File: src/rtl/alu_pkg.sv
// alu_pkg
// Shared definitions for the ALU operation sequencer: default widths,
// ALU op codes, sequencer state encoding and the settle counter width.
package alu_pkg;

    localparam int WORD_DEF  = 32;
    localparam int SEL_W_DEF = 6;
    localparam int CNT_W     = 4;

    localparam int OP_ADD  = 0;
    localparam int OP_SUB  = 1;
    localparam int OP_DIV  = 2;
    localparam int OP_AND  = 3;
    localparam int OP_OR   = 4;
    localparam int OP_XOR  = 5;
    localparam int OP_IDLE = 63;

    typedef enum logic [1:0] {
        IDLE = 2'd0,
        LOAD = 2'd1,
        EXEC = 2'd2,
        RESP = 2'd3
    } state_t;

endpackage

File: src/rtl/alu_settle_counter.sv
// alu_settle_counter
// Loadable down-counter that times the ALU settle window.
// Ports:
//   clk, clr   : clock, async active-high reset
//   load       : load load_val this cycle (has priority over dec)
//   load_val   : value to load (settle cycles minus one)
//   dec        : decrement while non-zero
//   zero       : count == 0
module alu_settle_counter
    import alu_pkg::*;
(
    input  logic             clk,
    input  logic             clr,
    input  logic             load,
    input  logic [CNT_W-1:0] load_val,
    input  logic             dec,
    output logic             zero
);

    logic [CNT_W-1:0] count;

    always_ff @(posedge clk or posedge clr) begin
        if (clr) begin
            count <= '0;
        end else if (load) begin
            count <= load_val;
        end else if (dec && (count != '0)) begin
            count <= count - 1'b1;
        end
    end

    assign zero = (count == '0);

endmodule

File: src/rtl/alu_op_sequencer.sv
// alu_op_sequencer
// Drives the datapath ALU for one request at a time: presents operands,
// then the select code, waits the per-op settle time, captures the ALU
// results plus status flags and hands them back over a valid/ready pair.
// Ports:
//   clk, clr                       : clock, async active-high reset
//   req_valid/req_ready, req_a/b/op: request handshake and payload
//   alu_a/alu_b/alu_sel            : registered drive to the ALU
//   alu_low/alu_high/alu_carry     : ALU results
//   rsp_valid/rsp_ready            : response handshake
//   z_low/z_high/z_carry           : captured results
//   z_zero/z_neg/bad_op/div_zero   : status flags
//   busy                           : not in IDLE
//
// state | meaning
// IDLE  | ready for a request, select parked on the idle code
// LOAD  | operands on the ALU, select still idle (bad op: build response)
// EXEC  | select driven, settle counter running
// RESP  | result held until the consumer takes it
module alu_op_sequencer
    import alu_pkg::*;
#(
    parameter int WORD         = WORD_DEF,
    parameter int SEL_W        = SEL_W_DEF,
    parameter int SETTLE_BASIC = 1,
    parameter int SETTLE_DIV   = 4,
    parameter int IDLE_SEL     = OP_IDLE
) (
    input  logic             clk,
    input  logic             clr,
    input  logic             req_valid,
    output logic             req_ready,
    input  logic [WORD-1:0]  req_a,
    input  logic [WORD-1:0]  req_b,
    input  logic [SEL_W-1:0] req_op,
    output logic [WORD-1:0]  alu_a,
    output logic [WORD-1:0]  alu_b,
    output logic [SEL_W-1:0] alu_sel,
    input  logic [WORD-1:0]  alu_low,
    input  logic [WORD-1:0]  alu_high,
    input  logic             alu_carry,
    output logic             rsp_valid,
    input  logic             rsp_ready,
    output logic [WORD-1:0]  z_low,
    output logic [WORD-1:0]  z_high,
    output logic             z_carry,
    output logic             z_zero,
    output logic             z_neg,
    output logic             bad_op,
    output logic             div_zero,
    output logic             busy
);

    localparam logic [SEL_W-1:0] SEL_IDLE  = SEL_W'(IDLE_SEL);
    localparam logic [SEL_W-1:0] SEL_DIV   = SEL_W'(OP_DIV);
    localparam logic [SEL_W-1:0] SEL_MAX   = SEL_W'(OP_XOR);
    localparam logic [CNT_W-1:0] CNT_BASIC = CNT_W'(SETTLE_BASIC - 1);
    localparam logic [CNT_W-1:0] CNT_DIV   = CNT_W'(SETTLE_DIV - 1);

    state_t           state;
    logic [SEL_W-1:0] lat_op;
    logic             lat_bad;
    logic             cnt_zero;

    assign req_ready = (state == IDLE) && !clr;
    assign busy      = (state != IDLE);

    alu_settle_counter u_settle (
        .clk      (clk),
        .clr      (clr),
        .load     (state == LOAD),
        .load_val ((lat_op == SEL_DIV) ? CNT_DIV : CNT_BASIC),
        .dec      (state == EXEC),
        .zero     (cnt_zero)
    );

    always_ff @(posedge clk or posedge clr) begin
        if (clr) begin
            state     <= IDLE;
            lat_op    <= '0;
            lat_bad   <= 1'b0;
            alu_a     <= '0;
            alu_b     <= '0;
            alu_sel   <= SEL_IDLE;
            rsp_valid <= 1'b0;
            z_low     <= '0;
            z_high    <= '0;
            z_carry   <= 1'b0;
            z_zero    <= 1'b0;
            z_neg     <= 1'b0;
            bad_op    <= 1'b0;
            div_zero  <= 1'b0;
        end else begin
            case (state)
                IDLE: begin
                    if (req_valid && req_ready) begin
                        lat_op  <= req_op;
                        lat_bad <= (req_op > SEL_MAX);
                        // An undefined op never reaches the ALU pins.
                        if (req_op <= SEL_MAX) begin
                            alu_a <= req_a;
                            alu_b <= req_b;
                        end
                        state <= LOAD;
                    end
                end
                LOAD: begin
                    if (lat_bad) begin
                        z_low     <= '0;
                        z_high    <= '0;
                        z_carry   <= 1'b0;
                        z_zero    <= 1'b1;
                        z_neg     <= 1'b0;
                        bad_op    <= 1'b1;
                        div_zero  <= 1'b0;
                        rsp_valid <= 1'b1;
                        state     <= RESP;
                    end else begin
                        // Operands have been stable for a cycle; the select
                        // change now triggers the ALU evaluation.
                        alu_sel <= lat_op;
                        state   <= EXEC;
                    end
                end
                EXEC: begin
                    if (cnt_zero) begin
                        z_low     <= alu_low;
                        z_high    <= alu_high;
                        z_carry   <= alu_carry;
                        z_zero    <= (alu_low == '0);
                        z_neg     <= alu_low[WORD-1];
                        bad_op    <= 1'b0;
                        div_zero  <= (lat_op == SEL_DIV) && (alu_b == '0);
                        alu_sel   <= SEL_IDLE;
                        rsp_valid <= 1'b1;
                        state     <= RESP;
                    end
                end
                RESP: begin
                    if (rsp_ready) begin
                        rsp_valid <= 1'b0;
                        state     <= IDLE;
                    end
                end
                default: state <= IDLE;
            endcase
        end
    end

endmodule

File: config.mk
export PLATFORM = ihp-sg13g2
export DESIGN_NAME = alu_op_sequencer
export DESIGN_NICKNAME = d
export VERILOG_FILES = /design/src/rtl/alu_pkg.sv /design/src/rtl/alu_settle_counter.sv /design/src/rtl/alu_op_sequencer.sv
export SDC_FILE = /design/constraint.sdc
export NUM_CORES = 1
export LEC_CHECK = 0
export BUFFER_PORTS_ARGS = -buffer_cell sg13g2_buf_2
export CAP_MARGIN = 15
export CORE_ASPECT_RATIO = 1.5
export CORE_UTILIZATION = 45
export CTS_BUF_LIST = sg13g2_buf_16
export DETAILED_ROUTE_END_ITERATION = 16
export PLACE_DENSITY = 0.85
export SYNTH_ARGS = -nofsm -noshare
export SYNTH_HDL_FRONTEND = slang
export SYNTH_HIERARCHICAL = 1
export SYNTH_SLANG_ARGS = --single-unit
File: constraint.sdc
create_clock -name clk -period 3.9 [get_ports clk]
set_input_delay 0.195 -clock clk [delete_from_list [all_inputs] [get_ports clk]]
set_output_delay 0.195 -clock clk [all_outputs]
set_load 0.1 [all_outputs]
=== Yosys cells after proc, flatten, opt, wreduce, memory -nomap -nowiden ===
Index checks and enable logic that the tools add are counted.

* Reduce and logical (&&, ||, !) cells: 20
* Multiplexer cells: 31
* $add $sub $neg: 1
* Equality and inequality tests: 9
* Order comparisons: 2

{| class="wikitable"
|+ Operator list
! operator !! number
|-
| 32-bit one-hot mux with 2 select lines || 2
|-
| 32-bit 2-to-1 mux || 3
|-
| 32-bit logical NOT || 2
|-
| 6-bit 2-to-1 mux || 2
|-
| 6-bit one-hot mux with 2 select lines || 1
|-
| 3-bit AND reduction || 4
|-
| 1-bit 2-to-1 mux || 10
|-
| 1-bit one-hot mux with 2 select lines || 5
|-
| 2-bit 2-to-1 mux || 4
|-
| 4-bit 2-to-1 mux || 2
|-
| 2-bit inequality test, second input constant || 4
|-
| 2-bit one-hot mux with 4 select lines || 1
|-
| 6-bit by 2-bit equality test with 1-bit output, second input constant || 1
|-
| 6-bit by 3-bit > comparator with 1-bit output, second input constant || 1
|-
| 6-bit by 3-bit less-or-equal comparator with 1-bit output, second input constant || 1
|-
| 2-bit nonzero test || 3
|-
| 2-bit equality test, second input constant || 2
|-
| 1-bit logical AND || 4
|-
| 4-bit logical NOT || 1
|-
| 4-bit AND reduction || 1
|-
| 4-bit nonzero test || 1
|-
| 4-bit by 1-bit subtractor with 4-bit output, second input constant || 1
|-
| 1-bit one-hot mux with 3 select lines || 1
|-
| 3-bit nonzero test || 1
|-
| other kinds (5) || 5
|}

* Input bits: 139
* Logic and storage cells: 78
* Bits in registers: 153

=== Logic depth before layout (Yosys ltp) ===
Gate-level depths: netlist of run 1.

* Depth after elaboration: 5
* Mapped depth: 9
* Depth with buffers taken out: 6

=== Hierarchy ===
The synthesis of run 1 kept the hierarchy.

{| class="wikitable"
|+ Modules (own cells, without submodules)
! module !! cells each !! times used !! area each (µm²)
|-
| alu_op_sequencer || 453 || 1 || 10548.1
|-
| alu_settle_counter || 27 || 1 || 415.5
|}

=== Worst setup path before layout of run 1 ===
No wires, ideal clock.

* Path type: flip-flop to flip-flop
* From: register state[0]
* To: register alu_b[0]
* Stages on the path, launching flop included: 7
* Slack: 2.330 ns
* Data required time: 3.776 ns
* Arrival: 1.446 ns
* Library setup time: 0.124 ns
* Path through: dfrbpq_1 > buf_4 > nor3_2 > nand4_1 > buf_2 > buf_4 > mux2_1

* Longest elaborated chain between the ends: 4

{| class="wikitable"
|+ Ends and longest elaborated chain
! item !! line !! source
|-
| start, declared || alu_op_sequencer.sv:60 || <nowiki>state_t state;</nowiki>
|-
| start signal, assigned || alu_op_sequencer.sv:79 || <nowiki>state <= IDLE;</nowiki>
|-
| start signal, assigned || alu_op_sequencer.sv:104 || <nowiki>state <= LOAD;</nowiki>
|-
| start signal, assigned || alu_op_sequencer.sv:117 || <nowiki>state <= RESP;</nowiki>
|-
| 2-bit logical NOT || alu_op_sequencer.sv:65 || <nowiki>assign req_ready = (state == IDLE) && !clr;</nowiki>
|-
| 1-bit logical AND || alu_op_sequencer.sv:65 ||
|-
| via req_ready || alu_op_sequencer.sv:32 || <nowiki>output logic req_ready,</nowiki>
|-
| 1-bit logical AND || alu_op_sequencer.sv:96 || <nowiki>if (req_valid && req_ready) begin</nowiki>
|-
| 3-bit AND reduction (no source line) || n/a ||
|-
| end signal, assigned || alu_op_sequencer.sv:102 || <nowiki>alu_b <= req_b;</nowiki>
|-
| end, declared || alu_op_sequencer.sv:37 || <nowiki>output logic [WORD-1:0] alu_b,</nowiki>
|}

The timed path passes the listed nets, and every way through them passes these cells.
A chain may end at the register's enable or synchronous reset.

=== Final worst setup path of run 1 ===
* From: register u_settle.count[1]
* To: register z_low[3]

* Longest elaborated chain between the ends: 3

{| class="wikitable"
|+ Ends and longest elaborated chain
! item !! line !! source
|-
| start, declared || alu_settle_counter.sv:20 || <nowiki>logic [CNT_W-1:0] count;</nowiki>
|-
| start signal, assigned || alu_settle_counter.sv:26 || <nowiki>count <= load_val;</nowiki>
|-
| start signal, assigned || alu_settle_counter.sv:28 || <nowiki>count <= count - 1'b1;</nowiki>
|-
| 4-bit logical NOT || alu_settle_counter.sv:32 || <nowiki>assign zero = (count == '0);</nowiki>
|-
| via cnt_zero || alu_op_sequencer.sv:63 || <nowiki>logic cnt_zero;</nowiki>
|-
| 2-bit inequality test (no source line) || n/a ||
|-
| 3-bit AND reduction (no source line) || n/a ||
|-
| end signal, assigned || alu_op_sequencer.sv:127 || <nowiki>z_low <= alu_low;</nowiki>
|-
| end, declared || alu_op_sequencer.sv:44 || <nowiki>output logic [WORD-1:0] z_low,</nowiki>
|}

The timed path passes the listed nets, and every way through them passes these cells.

==> out/results.ini, run 1 <==
[cts]
cts_buffers = 49
root_buffer = buf_16
cts_max_level = 5
cts.sinks = 152
clk_latency_ps = 280
cts_tree = done
postCtsSetupBuffers = 0
clk_pin_slew_worst_paths_ps = 20
clockBufferDepth = 3
cts_resized = 0
holdBufCountCts = 0

[timing]
fin_crit_ps = 1940
drv_fanout = 1
holdWs_ps = 106
finalClockSkew_ps = 6.94
rsz0062_at_grt = no
setup_viol = 0
tns_ps = 0
slew_violations = 0
hold_violations = 0
fmax_mhz = 515
fin_crit_sh_pct = 49.8
worst_pin_slew_ps = 425
slew_headroom_pct = 83.1

[power_and_ir_drop]
power.share.clock_pct = 30.4
p_per_area_nw_per_um2 = 510
p_sw_mw = 2.91
switching_share_pct = 35.7
p_int_mw = 5.22
max-vdd-ir-drop_mv = 5.14
p_leak_nw = 662
seqPwrFrac_pct = 37.4
p_comb_share_pct = 32.2

[critical_path]
critPathLaunchType = register
cp.required_ps = 4060
regToRegSetupSlack_ps = 1960
r2r-start = u_settle/count[1]$_DFFE_PP0P_
critPathCaptureType = register
worstReg2RegEnd = z_low[3]$_DFFE_PP0P_
worstPathArrival_ps = 2110
ff2ff_path_depth = 10
cp_max_fo = 8
crit_type = register to register

[hold_path]
hold_end = alu_b[12]$_DFFE_PP0P_
hp-start = req_b[12]
holdPathStages = 2
hp-class = input port to register

[final_layout]
fin_nets = 980
antenna_cells = 0
final_common_cell = buf_2
area_growth_pct = 45.2
final_cell_mix = buf_2, dfrbpq_1, inv_1
final_area_um2 = 15900
drive_gt1_share_pct = 39.2
fill_cells = 1073

[die]
die_h_um = 226
initial_core_util_pct = 45.6
io_pins = 281
dieArea_um2 = 36700
taps = 0
core_um2 = 24000
rows = 50
die_x_um = 162

[drt]
antenna_left = 0
via_per_inst = 5.82
wl_per_cell_um = 32.9
dr.first_iter.drc_count = 260
first_pass_iters = 4
drc_errors = 0
totalWireLength_mm = 27.9
via_count = 4930

[grt]
grt_overflow = 0
grt_pass1_vias = 5327
globalRouteTotalUtil_pct = 10.1
grt_max_degree = 17
grt_pass1_wl_mm = 40.8
antenna_found_initial = 0

[outcome]
status = finished with violations
violations = fanout limit

[synth]
yosysTopAreaCell = dfrbpq_1
ys_seq_area_share_pct = 67.9
synthTopCellsByArea = dfrbpq_1, mux2_1, a22oi_1
ys_warn_count = 4
synth_top_area_share_pct = 67.9
ys.flop_type = dfrbpq_1
avgSynthCellArea_um2 = 22.8
synth_cell_types = 26
synth_cells = 480
netlist_area_um2 = 11000
ys_ff_latch = 152

[place]
port_buffers = 280
placed_area_um2 = 13700
globalplace.congestion = 0.614
hpwl_mm = 21.3

[flow_run]
max-cap-violations = 0

==> registers in the layout (all words and copies together), names as in the netlist <==
register,flops
z_low,32
div_zero,1
u_settle/count,4
z_carry,1
rsp_valid,1
lat_op,6
bad_op,1
z_high,32
alu_sel,6
lat_bad,1
state,2
alu_a,32
z_zero,1
alu_b,32
==> power groups by stage <==
stage                     clock (mW)  combinational (mW)  sequential (mW)
final                           2.47                2.62             3.04
after global placement             0                2.55             3.04
after floorplan                    0               0.624             4.43
after CTS                       2.48                2.62             3.04
after detailed placement           0                2.59             3.04
after global routing            2.55                2.73             3.08
==> worst max-delay path, cell delays in order, from the launching register on <==
cell and delay (ps):
dfrbpq_1 220, or4_1 160, inv_1 40, and2_1 110, a22oi_1 310, buf_1 240
buf_1 210, buf_1 170, buf_1 190, a22oi_1 100, inv_1 60
==> worst max path at each step <==
| stage | slack, ps | startpoint | cells past startpoint | end |
|---|---|---|---|---|
| 6_report | 1960 | u_settle/count[1]$_DFFE_PP0P_ | 10 | z_low[3]$_DFFE_PP0P_ |
| 3_5_place_dp | 2020 | u_settle/count[1]$_DFFE_PP0P_ | 10 | z_low[3]$_DFFE_PP0P_ |
| 3_3_place_gp | 2080 | u_settle/count[1]$_DFFE_PP0P_ | 10 | z_high[30]$_DFFE_PP0P_ |
| 2_1_floorplan | 970 | clr | 1 | alu_a[0]$_DFFE_PP0P_ |
| 5_1_grt | 1820 | u_settle/count[1]$_DFFE_PP0P_ | 10 | z_low[15]$_DFFE_PP0P_ |
| 4_1_cts | 1970 | u_settle/count[1]$_DFFE_PP0P_ | 10 | z_high[29]$_DFFE_PP0P_ |
==> synth_stat cells (4+ instances only) <==
master    instances
buf_4             8
nand2b_1          5
nand4_1           4
dfrbpq_1        152
nor4_1           17
buf_1            14
a22oi_1          70
nor2b_1           5
mux2_1           70
nand2_1           8
o21ai_1          13
inv_1            80
nand3_1           8
buf_2             4
==> logic make-up after synthesis <==
family,share of synthesized area (%)
buffers and inverters,6.29
other,0.0662
AOI/OAI and AO/OA,8.38
muxes,11.6
DFF,67.9
and+or+nand+nor,5.76
==> metal layers <==
metal	track usage (%)	wire, µm	vias up
Metal5	0	0	-
Metal1	-	-	2527
Metal2	25.7	14700	2308
Metal4	0.0367	534	0
Metal3	15.6	12600	95
==> area by class of cell <==
class,count,area (µm²),share of cell area [%]
multi-input cells,221,2820,17.7
clock inverters,8,43.5,0.273
inverters,80,435,2.73
tie cells,2,14.5,0.0911
flip-flops and latches,152,7450,46.8
repair buffers,335,2940,18.5
clock buffers,49,2220,14.0
==> metrics by stage <==
stage                     cells  setup slack (ps)  util (%)  power (mW)
final                       847              1960      66.2        8.13
after global routing        847              1820      66.2        8.36
after CTS                   847              1970      66.2        8.14
after detailed placement    790              2020      56.8        5.63
after global placement      790              2080      56.8        5.59
after floorplan             481               974         -        5.05
Note: power is estimated with default switching activity, not from simulation.
==> run 2, diff against run 1 <==
clock period = 1.9 ns   (was 3.9 ns; I/O delays follow)
==> run 2 against run 1 <==
The run still ends with fanout limit unresolved. Clock skew about the same. Register-to-register slack got worse by 1600 ps. Count of clock-buffer cells in the layout unchanged. Sequential share of layout area is 4.4 points lower. Cell count is 12% higher. Wire length rose by 16%. Sequential power increased by 110%. Maximum frequency up 26%. Final area up 10%. Global-route usage increased by 1.6 points. Via count up 15%. First-iteration DRC count grew 55%.
==> out/results.ini, run 2 (synthesis gave the netlist of run 1 again) <==
[critical_path]
critPathTopFamily = buffers and inverters
crit_type = register to register
critPathCaptureType = register
worstPathArrival_ps = 1690
crit_buf_inv = 4
cp.required_ps = 2050
critPathSlowestCell = or4_1
critPathLaunchType = register
cp_max_fo = 8
cp_cell_sequence = or4_1 -> inv_1 -> and2_1 -> a22oi_1 -> buf_2 -> buf_1 -> a22oi_1 -> inv_1
cpPeakStageDelay_ps = 260

[cts]
cts_resized = 0
cts_buffers = 49
clockBufferDepth = 3
cts_tree = done
cts.sinks = 152
clk_latency_ps = 280
holdBufCountCts = 92
cts_max_level = 5
clk_pin_slew_worst_paths_ps = 20
root_buffer = buf_16
postCtsSetupBuffers = 0

[final_layout]
final_cells = 951
fin_nets = 1084
antenna_cells = 0
fill_cells = 853
drive_gt1_share_pct = 35.6
final_common_cell = buf_2
area_growth_pct = 60.1
final_cell_mix = buf_2, dfrbpq_1, dlygate4sd3_1

[drt]
first_pass_iters = 4
metal3WireLength_mm = 13.9
via_per_inst = 5.98
antenna_left = 0
dr.first_iter.drc_count = 403
wl_per_cell_um = 33.9
totalWireLength_mm = 32.2
top_layer = Metal4
via_count = 5683
dr_wl_metal4_mm = 1.33
drc_errors = 0
wl_metal2_mm = 17.0

[die]
core_um2 = 24000
initial_core_util_pct = 45.6
die_h_um = 226
rows = 50
die_x_um = 162
io_pins = 281
dieArea_um2 = 36700
taps = 0

[outcome]
status = finished with violations
violations = fanout limit

[grt]
grt_overflow = 0
antenna_found_initial = 0
grt_max_degree = 17
globalRouteTotalUtil_pct = 11.7
grt_pass1_vias = 5769
grt_pass1_wl_mm = 47.3

[timing]
fin_crit_ps = 1540
slew_headroom_pct = 81.2
drv_fanout = 1
setup_viol = 0
rsz0062_at_grt = no
worst_pin_slew_ps = 470
tns_ps = 0
worst_slack_ps = 357
fin_crit_sh_pct = 81.2
hold_violations = 0
slew_violations = 0
finalClockSkew_ps = 6.47
fmax_mhz = 648

[place]
hpwl_mm = 21.2
port_buffers = 280
dp.cells = 800
globalplace.congestion = 0.621
preCtsSetupSlack_ps = 410

[power_and_ir_drop]
power.share.clock_pct = 30.1
p_leak_nw = 619
max-vdd-ir-drop_mv = 18.9
p_per_area_nw_per_um2 = 964
seqPwrFrac_pct = 37.1
switching_share_pct = 35.9
p_comb_share_pct = 32.9
p_int_mw = 10.8
p_sw_mw = 6.08

[hold_path]
hp-class = input port to register

[flow_run]
max-cap-violations = 0

==> run 2: cell type report <==
class,instances,area (µm²),area share [%]
tie,2,14.5,0.0827
sequential,152,7450,42.4
inverter,80,437,2.49
multi-input combinational,221,2820,16.1
clock buffer,49,2220,12.7
timing repair buffer,439,4570,26.0
clock inverter,8,43.5,0.248
==> run 2: path summary, 6_finish.rpt <==
kind                                               start                             to  slack, ps  depth (start not counted)
min in group asynchronous                            clr  u_settle/count[2]$_DFFE_PP0P_        130                          2
setup / recovery           u_settle/count[1]$_DFFE_PP0P_          z_low[13]$_DFFE_PP0P_        360                          8
hold / removal                               alu_low[30]          z_low[30]$_DFFE_PP0P_         20                          3
setup reg to reg           u_settle/count[1]$_DFFE_PP0P_          z_low[13]$_DFFE_PP0P_        360                          8
hold reg to reg                   alu_sel[0]$_DFFE_PP1P_         alu_sel[0]$_DFFE_PP1P_        290                          2
max in group asynchronous                            clr          alu_a[28]$_DFFE_PP0P_       1140                          5
==> run 2: power by group through the flow <==
stage	Combinational, mW	Clock (mW)	Sequential [mW]
finish	5.56	5.09	6.28
global route	5.78	5.26	6.36
CTS	5.50	5.09	6.24
detailed placement	5.34	0	6.26
global placement	5.25	0	6.24
floorplan	1.28	0	9.06
==> run 2: per-layer routing <==
metal / vias to the layer above / GRT usage [%]
Metal5: - / 0
Metal4: 0 / 0.526
Metal3: 211 / 17.3
Metal2: 2730 / 30.4
Metal1: 2742 / -
==> run 2: worst register-to-register path, stage delays in order, from the launching register on <==
cell	delay [ps]
dfrbpq_1	210
or4_1	260
inv_1	50
and2_1	140
a22oi_1	200
buf_2	180
buf_1	160
a22oi_1	130
inv_1	80
==> run 2: through the flow <==
step                      utilization, %  hold slack [ps]  power, mW  cell area [µm²]
final                               73.0             15.1       16.9            17600
after global routing                73.0            0.844       17.4            17600
after CTS                           72.9            0.899       16.8            17500
after detailed placement            57.2              283       11.6            13800
after global placement              57.2              277       11.5            13800
after floorplan                        -              220       10.3            11000
==> run 3, diff against run 2 <==
CORE_UTILIZATION = 44   (was 45)
PLACE_DENSITY = 0.86   (was 0.85)
clock period = 1.4 ns   (was 1.9 ns; I/O delays follow)
==> run 3 against run 2 <==
The run still ends with fanout limit unresolved. Non-clock buffer count increased by 46. Via count increased by 8.7%. Cell count increased by 4.9%. Highest routed layer is now Metal5.
==> out/results.ini, run 3 (synthesis gave the netlist of run 1 again) <==
[cts]
cts_buffers = 49
clk_latency_ps = 290
clockBufferDepth = 3
cts_tree = done
cts_max_level = 5
clk_pin_slew_worst_paths_ps = 20
cts.sinks = 152
root_buffer = buf_16

[critical_path]
crit_start = u_settle/count[2]$_DFFE_PP0P_
worstPathArrival_ps = 1500
cp_max_fo = 7
crit_type = register to register
critPathLaunchType = register
critPathCaptureType = register
r2r-start = u_settle/count[2]$_DFFE_PP0P_
cp.required_ps = 1570

[final_layout]
fin_nets = 1130
drive_gt1_share_pct = 36.0
final_cells = 998
final_common_cell = buf_2
fill_cells = 797
final_cell_mix = buf_2, dfrbpq_1, dlygate4sd3_1
area_growth_pct = 67.2
final_area_um2 = 18300
antenna_cells = 0

[timing]
rsz0062_at_grt = no
worst_pin_slew_ps = 326
fin_crit_ps = 1330
drv_fanout = 1
fin_crit_sh_pct = 95.1
slew_violations = 0
fmax_mhz = 751
hold_violations = 0
finalClockSkew_ps = 21.0
slew_headroom_pct = 87.0
setup_viol = 0

[power_and_ir_drop]
p_per_area_nw_per_um2 = 1270
p_leak_nw = 608
max-vdd-ir-drop_mv = 11.7

[place]
dp.cells = 806
hpwl_mm = 22.0
placed_area_um2 = 13900
globalplace.congestion = 0.614
port_buffers = 280

[die]
core_um2 = 24300
taps = 0
die_x_um = 164
die_h_um = 228
initial_core_util_pct = 45.1
dieArea_um2 = 37400
rows = 50
io_pins = 281

[outcome]
violations = fanout limit
status = finished with violations

[grt]
grt_max_degree = 17
grt_pass1_vias = 6147
grt_overflow = 0
antenna_found_initial = 0
globalRouteTotalUtil_pct = 12.7
grt_pass1_wl_mm = 51.5

[drt]
via_count = 6178
drc_errors = 0
wl_per_cell_um = 36.5
totalWireLength_mm = 36.5
antenna_left = 0
dr.first_iter.drc_count = 431
via_per_inst = 6.19
first_pass_iters = 5

[hold_path]
hp-start = alu_high[3]
hp-class = input port to register

[flow_run]
max-cap-violations = 0

run 3: repair_timing:
item                                   CTS  global route
gates cloned                             0             0
hold buffers                           126             6
resized for setup                        0             7
pin swaps                                1             0
setup endpoints to repair                7            31
endpoints found under the hold margin  126             6
setup buffers                            2             0
run 3: layout make-up:
class	count	area, µm²	share of cell area (%)
clock buffer	49	2220	12.1
clock inverter	9	49.0	0.267
inverter	80	441	2.40
multi-input combinational	221	2830	15.4
sequential	152	7450	40.6
tie	2	14.5	0.0791
timing repair buffer	485	5340	29.1
run 3: worst max-delay path, stage by stage (launching register included):
cell      delay, ps
dfrbpq_1        190
or4_1           250
inv_1            40
and2_1          100
a22oi_1         140
buf_2           160
buf_1           120
a22oi_1         160
inv_1            60
run 3: report_power, final:
group / switching (mW) / internal, mW / total, mW
combinational: 5.94 / 1.90 / 7.84
clock: 1.85 / 5.08 / 6.93
sequential: 0.681 / 7.89 / 8.57
run 3: worst paths after layout:
kind / cells after the start / slack, ps / endpoint
max: 8 / 70 / z_low[13]$_DFFE_PP0P_
min: 3 / 20 / z_high[3]$_DFFE_PP0P_
max reg2reg: 8 / 70 / z_low[13]$_DFFE_PP0P_
min reg2reg: 2 / 290 / div_zero$_DFFE_PP0P_
max in group asynchronous: 4 / 770 / z_high[13]$_DFFE_PP0P_
min in group asynchronous: 2 / 130 / u_settle/count[1]$_DFFE_PP0P_
run 3: through the flow:
step	hold slack, ps	utilization (%)	TNS (ps)	setup slack (ps)	total power, mW
finish	16.8	75.4	0	68.8	23.3
global route	4.94	75.4	0	2.34	24.0
CTS	1.17	75.0	0	43.3	23.1
detailed placement	263	57.1	-169	-27.8	15.9
global placement	260	57.0	0	82.9	15.7
floorplan	195	-	-7350	-117	14.0
run 3: routing by layer:
| metal | up-vias | GRT usage [%] | wire, µm |
|---|---|---|---|
| Metal2 | 3004 | 33.1 | 18900 |
| Metal3 | 338 | 18.3 | 15000 |
| Metal1 | 2832 | - | - |
| Metal4 | 4 | 0.876 | 2540 |
| Metal5 | - | 0 | 62 |
